===== src/rtl/coherence_arbiter.sv =====
// Snoopy-bus MSI coherence arbiter: grants one core at a time, snoops the others, and moves a
// WORDS-word block from a dirty sharer or from memory. Define COH_RR_ARB_EN for round-robin grants.
module coherence_arbiter #(
  parameter int NCPU  = 2,
  parameter int AW    = 32,
  parameter int DW    = 32,
  parameter int WORDS = 2
) (
  input  logic              CLK,
  input  logic              RST,
  input  logic [NCPU-1:0]    cctrans,
  input  logic [NCPU-1:0]    ccwrite,
  input  logic [NCPU*AW-1:0] daddr,
  input  logic [NCPU-1:0]    snoopdirty,
  input  logic [NCPU*DW-1:0] dstore,
  input  logic              memwait,
  input  logic [DW-1:0]     memload,
  output logic [NCPU-1:0]    ccwait,
  output logic [NCPU-1:0]    ccinv,
  output logic [AW-1:0]     ccsnoopaddr,
  output logic [AW-1:0]     xaddr,
  output logic [DW-1:0]     dload,
  output logic [NCPU-1:0]    dvalid,
  output logic [NCPU-1:0]    done,
  output logic              c2c,
  output logic              memreq
);

  localparam int OW = $clog2(NCPU);
  localparam int WW = $clog2(WORDS);

  typedef enum logic [2:0] {
    S_IDLE,
    S_SNOOP,
    S_C2C,
    S_MEM,
    S_INV
  } state_t;

  state_t          state_q, state_d;
  logic [OW-1:0]   owner_q, owner_d;
  logic [AW-1:0]   base_q, base_d;
  logic            write_q, write_d;
  logic [WW-1:0]   word_q, word_d;
  logic [OW-1:0]   src_q, src_d;

  logic            grant_vld;
  logic [OW-1:0]   grant_idx;
  logic            src_found;
  logic [OW-1:0]   src_idx;
  logic [NCPU-1:0] owner_oh;
  logic [NCPU-1:0] others;
  logic            word_last;
  logic [AW-1:0]   word_addr;
  logic [DW-1:0]   dstore_sel;

`ifdef COH_RR_ARB_EN
  logic [OW-1:0]   ptr_q, ptr_d;

  // Search starts just after the last owner, so a core that keeps requesting cannot starve others.
  always_comb begin
    int idx;
    grant_vld = 1'b0;
    grant_idx = '0;
    idx       = 0;
    for (int k = 0; k < NCPU; k++) begin
      idx = int'(ptr_q) + 1 + k;
      if (idx >= NCPU) idx = idx - NCPU;
      if (!grant_vld && cctrans[idx]) begin
        grant_vld = 1'b1;
        grant_idx = OW'(idx);
      end
    end
  end
`else
  always_comb begin
    grant_vld = 1'b0;
    grant_idx = '0;
    for (int k = NCPU - 1; k >= 0; k--) begin
      if (cctrans[k]) begin
        grant_vld = 1'b1;
        grant_idx = OW'(k);
      end
    end
  end
`endif

  // Lowest-index dirty sharer other than the owner supplies the block.
  always_comb begin
    src_found = 1'b0;
    src_idx   = '0;
    for (int i = NCPU - 1; i >= 0; i--) begin
      if (snoopdirty[i] && (OW'(i) != owner_q)) begin
        src_found = 1'b1;
        src_idx   = OW'(i);
      end
    end
  end

  assign owner_oh   = NCPU'(1) << owner_q;
  assign others     = ~owner_oh;
  assign word_last  = (word_q == WW'(WORDS - 1));
  assign word_addr  = base_q + AW'({word_q, 2'b00});
  assign dstore_sel = dstore[src_q*DW +: DW];

  // NOTE: every signal written here gets a default first, so no path leaves one unassigned
  // and no latch is inferred; blocking '=' is correct inside combinational logic.
  always_comb begin
    state_d     = state_q;
    owner_d     = owner_q;
    base_d      = base_q;
    write_d     = write_q;
    word_d      = word_q;
    src_d       = src_q;
`ifdef COH_RR_ARB_EN
    ptr_d       = ptr_q;
`endif
    ccwait      = '0;
    ccinv       = '0;
    ccsnoopaddr = '0;
    xaddr       = '0;
    dload       = '0;
    dvalid      = '0;
    done        = '0;
    c2c         = 1'b0;
    memreq      = 1'b0;

    unique case (state_q)
      S_IDLE: begin
        if (grant_vld) begin
          owner_d = grant_idx;
          base_d  = daddr[grant_idx*AW +: AW];
          write_d = ccwrite[grant_idx];
          word_d  = '0;
`ifdef COH_RR_ARB_EN
          ptr_d   = grant_idx;
`endif
          state_d = S_SNOOP;
        end
      end

      S_SNOOP: begin
        ccwait      = others;
        ccsnoopaddr = base_q;
        xaddr       = base_q;
        src_d       = src_idx;
        if (write_q)        state_d = S_INV;
        else if (src_found) state_d = S_C2C;
        else                state_d = S_MEM;
      end

      S_C2C: begin
        ccwait      = others;
        ccsnoopaddr = base_q;
        xaddr       = word_addr;
        c2c         = 1'b1;
        dload       = dstore_sel;
        if (!memwait) begin
          dvalid = owner_oh;
          if (word_last) begin
            word_d  = '0;
            done    = owner_oh;
            state_d = S_IDLE;
          end else begin
            word_d = word_q + WW'(1);
          end
        end
      end

      S_MEM: begin
        ccsnoopaddr = base_q;
        xaddr       = word_addr;
        memreq      = 1'b1;
        dload       = memload;
        if (!memwait) begin
          dvalid = owner_oh;
          if (word_last) begin
            word_d  = '0;
            done    = owner_oh;
            state_d = S_IDLE;
          end else begin
            word_d = word_q + WW'(1);
          end
        end
      end

      // A dirty sharer writes back through its own eviction path, so only invalidation happens here.
      S_INV: begin
        ccwait      = others;
        ccinv       = others;
        ccsnoopaddr = base_q;
        xaddr       = base_q;
        done        = owner_oh;
        state_d     = S_IDLE;
      end

      default: state_d = S_IDLE;
    endcase
  end

  // NOTE: sequential state uses non-blocking '<=' so all flops update together at the edge.
  always_ff @(posedge CLK or posedge RST) begin
    if (RST) begin
      state_q <= S_IDLE;
      owner_q <= '0;
      base_q  <= '0;
      write_q <= 1'b0;
      word_q  <= '0;
      src_q   <= '0;
`ifdef COH_RR_ARB_EN
      ptr_q   <= OW'(NCPU - 1);
`endif
    end else begin
      state_q <= state_d;
      owner_q <= owner_d;
      base_q  <= base_d;
      write_q <= write_d;
      word_q  <= word_d;
      src_q   <= src_d;
`ifdef COH_RR_ARB_EN
      ptr_q   <= ptr_d;
`endif
    end
  end

endmodule


===== config.mk =====
export PLATFORM = ihp-sg13g2
export DESIGN_NAME = coherence_arbiter
export DESIGN_NICKNAME = d
export VERILOG_FILES = /design/src/rtl/coherence_arbiter.sv
export SDC_FILE = /design/constraint.sdc
export NUM_CORES = 1
export LEC_CHECK = 0
export ABC_AREA = 1
export BUFFER_PORTS_ARGS = -buffer_cell sg13g2_buf_2
export CAP_MARGIN = 10
export CORE_MARGIN = 20
export CORE_UTILIZATION = 32
export CTS_CLUSTER_DIAMETER = 40
export DETAILED_ROUTE_END_ITERATION = 8
export SETUP_SLACK_MARGIN = 0.3
export SLEW_MARGIN = 20
export SYNTH_ARGS = -nofsm -noshare
export SYNTH_HDL_FRONTEND = slang
export SYNTH_SLANG_ARGS = --single-unit

===== constraint.sdc =====
create_clock -name CLK -period 2.1 [get_ports CLK]
set_clock_uncertainty 0.05 [all_clocks]
set_input_delay 0 -clock CLK [delete_from_list [all_inputs] [get_ports CLK]]
set_output_delay 0 -clock CLK [all_outputs]
set_load 0.02 [all_outputs]

Word level (Yosys, flattened, before mapping). Cells that the tools add are included.

Register bits: 39. Latch bits: 0. Bits in writable memories: 0. Memory bits (read-only): 0. Bits of input ports: 169. Output and inout port bits: 106. Word-level logic and storage cells: 62. Memories kept: 0.

$add $sub $neg: 2. Multiply operators: 0. Div/mod/pow operators: 0. $lt $le $gt $ge: 1. Equality and inequality tests: 7. Shift-type cells: 3. Muxes and demuxes: 30. Bitwise operators: 2. Reduce and logical (&&, ||, !) cells: 11.

Operators with widths (count): $pmux 32 s2 (2); $shiftx 64x7->32 (2); $add 32x3->32 (1); $mux 32 (1); $mux 1 (14); $mux 2 (6); $mux 3 (4); $pmux 3 s3 (1); $eq 3x2->1 const B (2); $reduce_and 3->1 (2); $ne 2x2->1 const B (2); $pmux 2 s2 (1); $reduce_or 2->1 (2); $reduce_or 4->1 (1); $eq 3x1->1 const B (1); $eq 3x3->1 const B (1); $logic_not 3->1 (1); $reduce_or 3->1 (1); $logic_and 1x1->1 (2); $lt 1x2->1 const B (1); $ne 2x1->1 const B (1); $not 2->2 (1); $pmux 1 s2 (1); $reduce_and 2->1 (1); other kinds (4) (4).

Depth between registers and ports, before layout. Gate-level depths: netlist (run 1).

Word-level depth: 7. Depth in mapped cells: 17.

Least setup slack after synthesis (run 1). Ideal clock, no wire load.

Path type: flip-flop to output port. Start: register word_q, in the netlist word_last. End: output xaddr[30]. Arrival: 2275 ps. Required time: 2050 ps. Path slack: -225 ps. Cell stages (with the launch flop): 17. Cell sequence: dfrbpq_1 -> nand2_2 -> nor3_2 -> nand4_1 -> nor3_2 -> nand4_1 -> nor3_2 -> nand4_1 -> nor3_2 -> nand3_1 -> nor3_2 -> nand3_1 -> nor3_2 -> nand3_1 -> nor2_1 -> nor2_1 -> nor2b_1.

Cells in the longest elaborated chain, start to end: 2.

Ends and longest elaborated chain: from (decl) (line 44) `logic [WW-1:0] word_q, word_d;`; from (signal assigned) (line 218) `word_q <= word_d;`; $add 32x3->32 (line 103) `assign word_addr = base_q + AW'({word_q, 2'b00});`; $pmux 32 s2 (line 128) `unique case (state_q)`; to (decl) (line 21) `output logic [AW-1:0] xaddr,`.

Every way passes these cells.

Worst setup path in the final report (run 1).
Start: register word_q, in the netlist word_last. End: output xaddr[21].

Same word-level chain as after synthesis.

==> flow_metrics.env, run 1 <==
export IMPL_combPwrFrac_pct=65.3
export IMPL_wl_metal3_mm=11.4
export IMPL_dp_cells=899
export IMPL_clock_latency_ns=0.17
export IMPL_drtPass1Iterations=4
export IMPL_cts_buffer_depth=2
export IMPL_leakagePower_nw=642
export IMPL_max_cap_viol_count=0
export IMPL_p_per_area_nw_per_um2=657
export IMPL_clkTransAtPathRegs_ns=0.03
export IMPL_p_int_mw=3.35
export IMPL_synth_distinct_cells=18
export IMPL_utilization_pct=50.7
export IMPL_grt_max_degree=9
export IMPL_tapCellCount=0
export IMPL_layout_setup_ws_ns=-0.268
export IMPL_boundaryPins=275
export IMPL_crit_fanout=2
export IMPL_drv_slew=0
export IMPL_yosysTopAreaCell="dfrbpq_1"
export IMPL_num_rows=36
export IMPL_dpl_cell_area_um2=9170
export IMPL_gp_congestion=0.634
export IMPL_ys_seq_area_share_pct=29.9
export IMPL_num_fill_cells=1230
export IMPL_ys_top_cells_by_count="133 x o21ai_1, 86 x nor2_1, 76 x nand2_1"
export IMPL_syn_area_per_cell_um2=10.9
export IMPL_antenna_found_initial=0
export IMPL_vias=4724
export IMPL_cp_start_kind="flop"
export IMPL_ys_seq_elements=39
export IMPL_start_util_pct=33.3
export IMPL_netlist_area_leader_share_pct=29.9
export IMPL_grt_pass1_wl_mm=32.9
export IMPL_outcome="complete, but fails checks"
export IMPL_netlist_top_cells_area="dfrbpq_1 30%, o21ai_1 19%, nor2_1 9.8%"
export IMPL_fin_area_um2=9730
export IMPL_die_height_um=181
export IMPL_whs_ns=0.00370
export IMPL_hpwlAfterDp_mm=19.4
export IMPL_power_mw=6.39
export IMPL_core_area_um2=19200
export IMPL_grt_pass1_vias=4784
export IMPL_ff_latch_area_um2=1910
export IMPL_rsz0062_at_grt="yes"
export IMPL_period_share_pct=113
export IMPL_dp_worst_setup_slack_ns=-0.0927
export IMPL_metal2Wirelength_mm=10.8
export IMPL_arrival_ns=2.32
export IMPL_grt_ovfl_total=0
export IMPL_drtAntennaViolNets=0
export IMPL_cts_buffers=9
export IMPL_die_width_um=181
export IMPL_syn_to_final_growth_pct=52.2
export IMPL_diodes=0
export IMPL_worstMarginPinSlew_ns=0.511
export IMPL_nNetsFinal=1103
export IMPL_wl_mm=22.4
export IMPL_path_class="flop to output pin"
export IMPL_layout_cells_non_filler=939
export IMPL_drive_above_1_share_pct=35.7
export IMPL_die_area_um2=32900
export IMPL_viasPerCell=5.03
export IMPL_syn_inst=585
export IMPL_ys_warn_count=1
export IMPL_clock_root_buffer="buf_8"
export IMPL_io_buffers=274
export IMPL_seq_power_share_pct=26.0
export IMPL_critPathRequiredTime_ns=2.05
export IMPL_wl_metal4_um=210
export IMPL_tritoncts="built"
export IMPL_htree_levels=3
export IMPL_syn_cell_area_um2=6390
export IMPL_ys_flop_type="dfrbpq_1"
export IMPL_yosysMostFrequentCell="o21ai_1"
export IMPL_drt_initial_drc_count=147
export IMPL_relSlewSlack_pct=79.6
export IMPL_ir_drop_v=0.0122
export IMPL_fin_crit_ns=2.37
export IMPL_tns_ns=-2.58
export IMPL_worstHoldPathType="primary input to flop"
export IMPL_sw_frac_of_total_pct=47.7
export IMPL_setup_viol=12
export IMPL_violations="setup timing"
export IMPL_multi_input_area_um2=3940
export IMPL_clock_fmax_ghz=0.422
export IMPL_grt_use_total_pct=8.78
export IMPL_clockPowerShare_pct=8.7
export IMPL_drc=0
export IMPL_routedWlPerCell_um=23.9
export IMPL_drv_fanout=0
export IMPL_syn_num_nets=754
export IMPL_final_hold_viol_count=0
export IMPL_cp_end_kind="output pin"
export IMPL_p_sw_mw=3.05
export IMPL_cts_sinks=39
-- cells by family after synthesis --
kind of cell / count (synthesis) / synth area share (%)
buffers and inverters: 94 / 9.54
AOI/OAI and AO/OA: 178 / 25.4
DFF: 39 / 29.9
and+or+nand+nor: 274 / 35.2
-- placed cells by master (no fill, tap or decap) --
cell type	instances
a21oi_1	41
buf_8	10
dfrbpq_2	2
o21ai_1	133
dfrbpq_1	37
buf_4	1
nand4_1	3
dlygate4sd3_1	2
a21oi_2	2
inv_1	46
nor2b_1	4
buf_1	95
buf_2	283
nand2_1	66
nor2_1	79
nand2b_1	65
nor2_2	7
nand2_2	13
nor3_2	6
nor3_1	4
a21o_1	2
inv_2	11
nand3_1	26
nand3b_1	1
-- final timing paths --
kind                                              from                     end  slack (ns)  depth (start not counted)
worst min-delay path                        cctrans[0]  state_q[1]$_DFFE_PP0P_       0.004                          3
worst max-delay path             word_last$_DFFE_PP0P_               xaddr[21]       -0.27                         22
max in group asynchronous                          RST  base_q[23]$_DFFE_PP0P_        1.38                          4
min in group asynchronous                          RST  base_q[11]$_DFFE_PP0P_        0.15                          2
worst min register to register   base_q[9]$_DFFE_PP0P_   base_q[9]$_DFFE_PP0P_        0.25                          2
worst max register to register  state_q[0]$_DFFE_PP0P_  base_q[13]$_DFFE_PP0P_        0.73                          8
-- power groups by stage --
stage / combinational, mW / clock [mW] / sequential, mW
6_report: 4.17 / 0.557 / 1.66
3_5_place_dp: 4.12 / 0 / 1.66
4_1_cts: 4.16 / 0.570 / 1.66
5_1_grt: 4.57 / 0.601 / 1.69
3_3_place_gp: 4.13 / 0 / 1.65
2_1_floorplan: 2.45 / 0 / 1.61
-- sequential cells by signal (all words and copies together), names as in the netlist --
register,count
state_q,3
owner_q,1
write_q,1
src_q,1
word_last,1
base_q,32
-- critical path, stage by stage, from the launching register on --
cell and delay [ns]:
dfrbpq_2 0.19, nand2_2 0.07, nor3_2 0.10, nand4_1 0.17, nor3_2 0.12, nand4_1 0.16, nor3_2 0.11, nand4_1 0.17
nor3_2 0.14, buf_1 0.10, buf_1 0.06, buf_1 0.06, buf_1 0.06, buf_1 0.06, buf_1 0.06, buf_1 0.06
buf_1 0.06, buf_2 0.08, nand2_2 0.06, nand2_2 0.03, nand3_1 0.07, o21ai_1 0.05, buf_2 0.13
-- metal layers --
layer	vias to the layer above	GRT usage, %	share of wire, %
Metal4	0	0.0814	0.94
Metal2	2043	19.1	48
Metal1	2635	-	-
Metal3	46	16.2	51
Metal5	-	0	0
-- cell type report --
type / instances / area share [%]
sequential: 39 / 19.7
inverter: 56 / 3.34
clock buffer: 15 / 2.63
multi-input combinational: 452 / 40.5
clock inverter: 1 / 0.0559
timing repair buffer: 376 / 33.8
-- timing repair --
| action | CTS | global route |
|---|---|---|
| hold buffers | 2 | 0 |
| endpoints found under the hold margin | 2 | 0 |
| pin swaps | 3 | 0 |
| resized for setup | 15 | 14 |
| setup buffers | 17 | 5 |
| endpoints found under the setup margin | 13 | 23 |
No activity file was read; power rests on OpenSTA's default activity.
==> run 2, diff against run 1 <==
- PLACE_DENSITY: not set -> 0.74
==> flow_metrics.env, run 2 (synthesis gave the netlist of run 1 again) <==
export IMPL_tapCellCount=0
export IMPL_gp_congestion=0.626
export IMPL_slowest_delay_ns=0.19
export IMPL_start_util_pct=33.3
export IMPL_crit_fanout=2
export IMPL_tritoncts="built"
export IMPL_crit_top_cell="nor3_2"
export IMPL_p_per_area_nw_per_um2=658
export IMPL_final_common_cell="buf_2"
export IMPL_violations="setup timing"
export IMPL_rsz0062_at_grt="yes"
export IMPL_cp_start_kind="flop"
export IMPL_worstHoldPathType="primary input to flop"
export IMPL_grt_ovfl_total=0
export IMPL_combPwrFrac_pct=65.1
export IMPL_htree_levels=3
export IMPL_grt_pass1_vias=4683
export IMPL_fin_area_um2=9640
export IMPL_regMostFlops="base_q"
export IMPL_syn_to_final_growth_pct=50.8
export IMPL_diodes=0
export IMPL_die_width_um=181
export IMPL_p_sw_mw=3.03
export IMPL_num_rows=36
export IMPL_wl_mm=22.1
export IMPL_drive_above_1_share_pct=35.2
export IMPL_hpwlAfterDp_mm=19.0
export IMPL_cp_end_kind="output pin"
export IMPL_antenna_found_initial=0
export IMPL_ir_drop_v=0.0106
export IMPL_die_height_um=181
export IMPL_relSlewSlack_pct=83.2
export IMPL_io_buffers=274
export IMPL_cts_sinks=39
export IMPL_critPathTopFamily="simple AND/OR/NAND/NOR gates"
export IMPL_clock_latency_ns=0.17
export IMPL_clock_fmax_ghz=0.418
export IMPL_fin_crit_ns=2.39
export IMPL_routedWlPerCell_um=23.7
export IMPL_nNetsFinal=1096
export IMPL_setup_viol=7
export IMPL_drtPass1Iterations=4
export IMPL_cts_buffers=9
export IMPL_cp_cell_sequence="nand2_2 -> nor3_2 -> nand4_1 -> nor3_2 -> nand4_1 -> nor3_2 -> nand4_1 -> nor3_2 -> nand3_1 -> nor3_2 -> nand3_1 -> nor3_2 -> nand3_1 -> nand2_1 -> nand2_2 -> nor2b_1 -> buf_2"
export IMPL_leakagePower_nw=641
export IMPL_largestRegisters="base_q (32), state_q (3)"
export IMPL_critPathRequiredTime_ns=2.05
export IMPL_drt_initial_drc_count=158
export IMPL_cts_buffer_depth=2
export IMPL_layout_setup_ws_ns=-0.294
export IMPL_clkTransAtPathRegs_ns=0.03
export IMPL_r2r_slack_ns=0.72
export IMPL_die_area_um2=32900
export IMPL_grt_pass1_wl_mm=32.1
export IMPL_drc=0
export IMPL_slowest_stage="dfrbpq_2"
export IMPL_p_int_mw=3.32
export IMPL_period_share_pct=114
export IMPL_drv_fanout=0
export IMPL_max_cap_viol_count=0
export IMPL_arrival_ns=2.34
export IMPL_core_area_um2=19200
export IMPL_seq_power_share_pct=26.1
export IMPL_viasPerCell=5.13
export IMPL_final_hold_viol_count=0
export IMPL_boundaryPins=275
export IMPL_utilization_pct=50.2
export IMPL_largest_register_ffs=32
export IMPL_final_cell_mix="282 x buf_2, 133 x o21ai_1, 91 x buf_1"
export IMPL_sw_frac_of_total_pct=47.7
export IMPL_outcome="complete, but fails checks"
export IMPL_path_class="flop to output pin"
export IMPL_clock_root_buffer="buf_8"
export IMPL_drtAntennaViolNets=0
export IMPL_worstMarginPinSlew_ns=0.421
export IMPL_dpl_cell_area_um2=9170
export IMPL_crit_buf_inv=1
export IMPL_whs_ns=0.00464
export IMPL_drv_slew=0
export IMPL_grt_use_total_pct=8.53
export IMPL_vias=4780
export IMPL_grt_max_degree=9
export IMPL_clockPowerShare_pct=8.8
[run 2: cell count changes in the layout (fill, tap and decap cells not counted), sizes merged]
cell / delta
buf: -7
[run 2: tightest hold or removal path: cells and delay by family]
kind	cells	cell delay [ns]
compound gates	1	0.04
simple gates	1	0.06
buf+inv	1	0.06
[run 2: area by class of cell]
| cell class | instances | area [um^2] |
|---|---|---|
| multi-input cells | 452 | 3930 |
| clock inverters | 1 | 5.44 |
| flip-flops and latches | 39 | 1910 |
| clock buffers | 15 | 256 |
| fillers | 1251 | 9570 |
| inverters | 56 | 325 |
| repair buffers | 369 | 3210 |
[run 2: worst paths after layout]
kind | from | endpoint | cells after the start
worst max-delay path | word_last$_DFFE_PP0P_ | xaddr[30] | 17
worst min-delay path | cctrans[1] | state_q[1]$_DFFE_PP0P_ | 3
worst max register to register | state_q[0]$_DFFE_PP0P_ | base_q[22]$_DFFE_PP0P_ | 8
worst min register to register | write_q$_DFFE_PP0P_ | state_q[2]$_DFFE_PP0P_ | 1
max in group asynchronous | RST | state_q[2]$_DFFE_PP0P_ | 4
min in group asynchronous | RST | base_q[10]$_DFFE_PP0P_ | 2
[run 2: power by group through the flow]
stage	logic, mW	clock network (mW)	registers (mW)
floorplan	2.45	0	1.61
global placement	4.12	0	1.65
detailed placement	4.12	0	1.66
CTS	4.14	0.567	1.66
global route	4.54	0.597	1.69
finish	4.13	0.556	1.66
[run 2: repair_timing]
action                                 in CTS  in global routing
pin swaps                                   0                  5
hold buffers                                2                  0
setup buffers                               2                 13
setup endpoints to repair                  13                 26
gates resized for setup                     2                 21
endpoints found under the hold margin       2                  0
[run 2: per-layer routing]
metal / vias to the layer above / wire length, um / track usage, %
Metal4: 0 / 399 / 0
Metal2: 2090 / 11100 / 20.0
Metal1: 2620 / - / -
Metal5: - / 0 / 0
Metal3: 70 / 10600 / 14.7
[run 2: metrics by stage]
| step | setup slack [ns] | TNS, ns | power, mW | std cells |
|---|---|---|---|---|
| final | -0.294 | -1.60 | 6.35 | 932 |
| after global routing | -0.581 | -4.09 | 6.83 | 932 |
| after CTS | -0.236 | -1.24 | 6.36 | 919 |
| after detailed placement | -0.0699 | -0.252 | 5.78 | 899 |
| after global placement | -0.0377 | -0.121 | 5.77 | 899 |
| after floorplan | -0.208 | -0.636 | 4.05 | 585 |
==> run 3, diff against run 2 <==
- ABC_AREA: 1 -> not set
- CORE_UTILIZATION: 32 -> 43
- PLACE_DENSITY: 0.74 -> 0.9
==> flow_metrics.env, run 3 <==
export IMPL_critPathRequiredTime_ns=2.05
export IMPL_htree_levels=3
export IMPL_path_class="flop to output pin"
export IMPL_ys_seq_elements=39
export IMPL_synth_comb_area_leader="simple AND/OR/NAND/NOR gates"
export IMPL_seq_power_share_pct=30.1
export IMPL_grt_pass1_wl_mm=38.0
export IMPL_num_rows=33
export IMPL_nNetsFinal=1133
export IMPL_cp_start_kind="flop"
export IMPL_rr_worst_depth=7
export IMPL_clock_latency_ns=0.23
export IMPL_r2r_start="state_q[2]$_DFFE_PP0P_"
export IMPL_outcome="finished, final reports clean"
export IMPL_ff_latch_area_um2=1910
export IMPL_io_buffers=274
export IMPL_tns_ns=0
export IMPL_arrival_ns=1.68
export IMPL_largest_register_ffs=32
export IMPL_worstSetupEndpoint="xaddr[23]"
export IMPL_final_common_cell="buf_2"
export IMPL_num_fill_cells=803
export IMPL_vias=5486
export IMPL_setup_viol=0
export IMPL_start_util_pct=45.1
export IMPL_syn_num_nets=773
export IMPL_wl_mm=26.4
export IMPL_viasPerCell=5.70
export IMPL_crit_fanout=7
export IMPL_dp_cells=879
export IMPL_r2r_slack_ns=0.59
export IMPL_core_area_um2=16200
export IMPL_drc=0
export IMPL_synth_compound_area_share_pct=21.0
export IMPL_largestRegisters="base_q (32), state_q (3)"
export IMPL_clockPowerShare_pct=5.6
export IMPL_final_hold_viol_count=0
export IMPL_ys_warn_count=1
export IMPL_grt_max_degree=9
export IMPL_drive_above_1_share_pct=30.6
export IMPL_synth_simple_gate_area_share_pct=33.3
export IMPL_grt_pass1_vias=5247
export IMPL_grt_ovfl_total=0
export IMPL_leakagePower_nw=417
export IMPL_cts_sinks=39
export IMPL_synthXorXnorAreaFrac_pct=0.399
export IMPL_drtAntennaViolNets=0
export IMPL_drv_slew=0
export IMPL_tritoncts="built"
export IMPL_ys_flop_type="dfrbpq_1"
export IMPL_hpwlAfterDp_mm=20.5
export IMPL_gp_congestion=0.619
export IMPL_layout_setup_ws_ns=0.372
export IMPL_dpl_cell_area_um2=9620
export IMPL_syn_inst=604
export IMPL_dp_worst_setup_slack_ns=0.397
export IMPL_sw_frac_of_total_pct=46.3
export IMPL_ir_drop_v=0.0146
export IMPL_rsz0062_at_grt="no"
export IMPL_yosysMostFrequentCell="nand2_1"
export IMPL_max_cap_viol_count=0
export IMPL_power_mw=5.90
export IMPL_clock_fmax_ghz=0.579
export IMPL_regMostFlops="base_q"
export IMPL_die_width_um=170
export IMPL_final_cell_mix="279 x buf_2, 115 x nand2_1, 83 x a21oi_1"
export IMPL_relSlewSlack_pct=87.6
export IMPL_syn_area_per_cell_um2=12.1
export IMPL_fin_crit_ns=1.73
export IMPL_reg2reg_to="base_q[23]$_DFFE_PP0P_"
export IMPL_tapCellCount=0
export IMPL_worstHoldPathType="primary input to flop"
export IMPL_clkTransAtPathRegs_ns=0.05
export IMPL_cp_end_kind="output pin"
export IMPL_holdCritStartpoint="daddr[49]"
export IMPL_clock_root_buffer="buf_4"
export IMPL_multi_input_area_um2=4670
export IMPL_diodes=0
export IMPL_ys_top_cells_by_count="115 x nand2_1, 83 x a21oi_1, 68 x o21ai_1"
export IMPL_synth_distinct_cells=29
export IMPL_p_per_area_nw_per_um2=540
export IMPL_cts_buffers=9
export IMPL_cts_buffer_depth=2
export IMPL_yosysTopAreaCell="dfrbpq_1"
export IMPL_die_area_um2=29000
export IMPL_period_share_pct=82.3
export IMPL_combPwrFrac_pct=64.3
export IMPL_antenna_found_initial=0
export IMPL_die_height_um=170
export IMPL_netlist_area_leader_share_pct=26.2
export IMPL_synthMuxAreaShare_pct=9.22
export IMPL_grt_use_total_pct=11.8
export IMPL_p_sw_mw=2.73
export IMPL_layout_cells_non_filler=963
export IMPL_syn_to_final_growth_pct=49.8
export IMPL_drv_fanout=0
export IMPL_syn_cell_area_um2=7280
export IMPL_netlist_top_cells_area="dfrbpq_1 26%, nand2_1 11%, a21oi_1 10%"
export IMPL_worstMarginPinSlew_ns=0.312
export IMPL_boundaryPins=275
export IMPL_crit_path_start="base_q[11]$_DFFE_PP0P_"
export IMPL_routedWlPerCell_um=27.4
export IMPL_fin_area_um2=10900
export IMPL_drtPass1Iterations=4
export IMPL_ys_seq_area_share_pct=26.2
export IMPL_drt_initial_drc_count=352
export IMPL_p_int_mw=3.17
-- run 3: cell types whose count changed in the layout (fill, tap and decap cells not counted), moves of 41 or more --
cell           before  now
nand2_1            68  115
nand2b_1           65    6
a21oi_1            42   83
and2_1              0   43
dlygate4sd3_1       2   65
nor2_1             80   23
o21ai_1           133   68
-- run 3: kinds of logic (layout without fill, tap and decap cells) --
| family | Yosys count | in the layout |
|---|---|---|
| DFF | 39 | 39 |
| and+or+nand+nor | 284 | 284 |
| AOI/OAI and AO/OA | 164 | 164 |
| xor gates and xnor gates | 2 | 2 |
| muxes | 37 | 37 |
| buffers and inverters | 78 | 437 |
-- run 3: power by group through the flow --
stage | clock network (mW) | registers (mW) | logic, mW
final | 0.331 | 1.78 | 3.79
after global routing | 0.365 | 1.82 | 4.09
after CTS | 0.334 | 1.77 | 3.71
after detailed placement | 0 | 1.78 | 3.59
after global placement | 0 | 1.77 | 3.54
after floorplan | 0 | 1.59 | 2.51
-- run 3: worst min-delay path by stage --
stage / endpoint / slack, ns / cells after the start
final: base_q[17]$_DFFE_PP0P_ / 0.02 / 4
after global routing: base_q[8]$_DFFE_PP0P_ / 0.007 / 4
after CTS: base_q[4]$_DFFE_PP0P_ / 0.004 / 4
after detailed placement: owner_q$_DFFE_PP0P_ / 0.13 / 2
after global placement: owner_q$_DFFE_PP0P_ / 0.12 / 2
after floorplan: dvalid[0] / 0.01 / 1
-- run 3: metrics by stage --
step           hold slack, ns  utilization [%]
2_1_floorplan          0.0103                -
3_3_place_gp            0.120             59.5
3_5_place_dp            0.128             59.5
4_1_cts               0.00384             66.9
5_1_grt               0.00657             67.5
6_report               0.0248             67.5
-- run 3: final cells by class --
cell class / instances / area share, %
inverter: 8 / 0.399
sequential: 39 / 17.5
clock buffer: 9 / 1.20
timing repair buffer: 419 / 38.0
multi-input combinational: 487 / 42.8
clock inverter: 1 / 0.0499
-- run 3: what timing repair did --
item / CTS / global route
pin swaps: 2 / 3
endpoints found under the hold margin: 35 / 1
setup endpoints to repair: 13 / 42
resized for setup: 0 / 4
hold buffers: 64 / 1
setup buffers: 2 / 7
-- run 3: layer usage --
layer   global-route usage (%)  wire, um  vias to the layer above
Metal4                   0.842      1750                        9
Metal1                       -         -                     2794
Metal2                    30.0     12900                     2422
Metal3                    17.8     11600                      261
Metal5                       0        68                        -
-- run 3: worst max-delay path, cell delays in order (launching register included) --
cell and delay (ns):
dfrbpq_1 0.25, nand4_1 0.15, buf_4 0.12, nor4_2 0.22, buf_2 0.15, nand3_1 0.16
or3_1 0.17, a22oi_1 0.10, buf_2 0.13
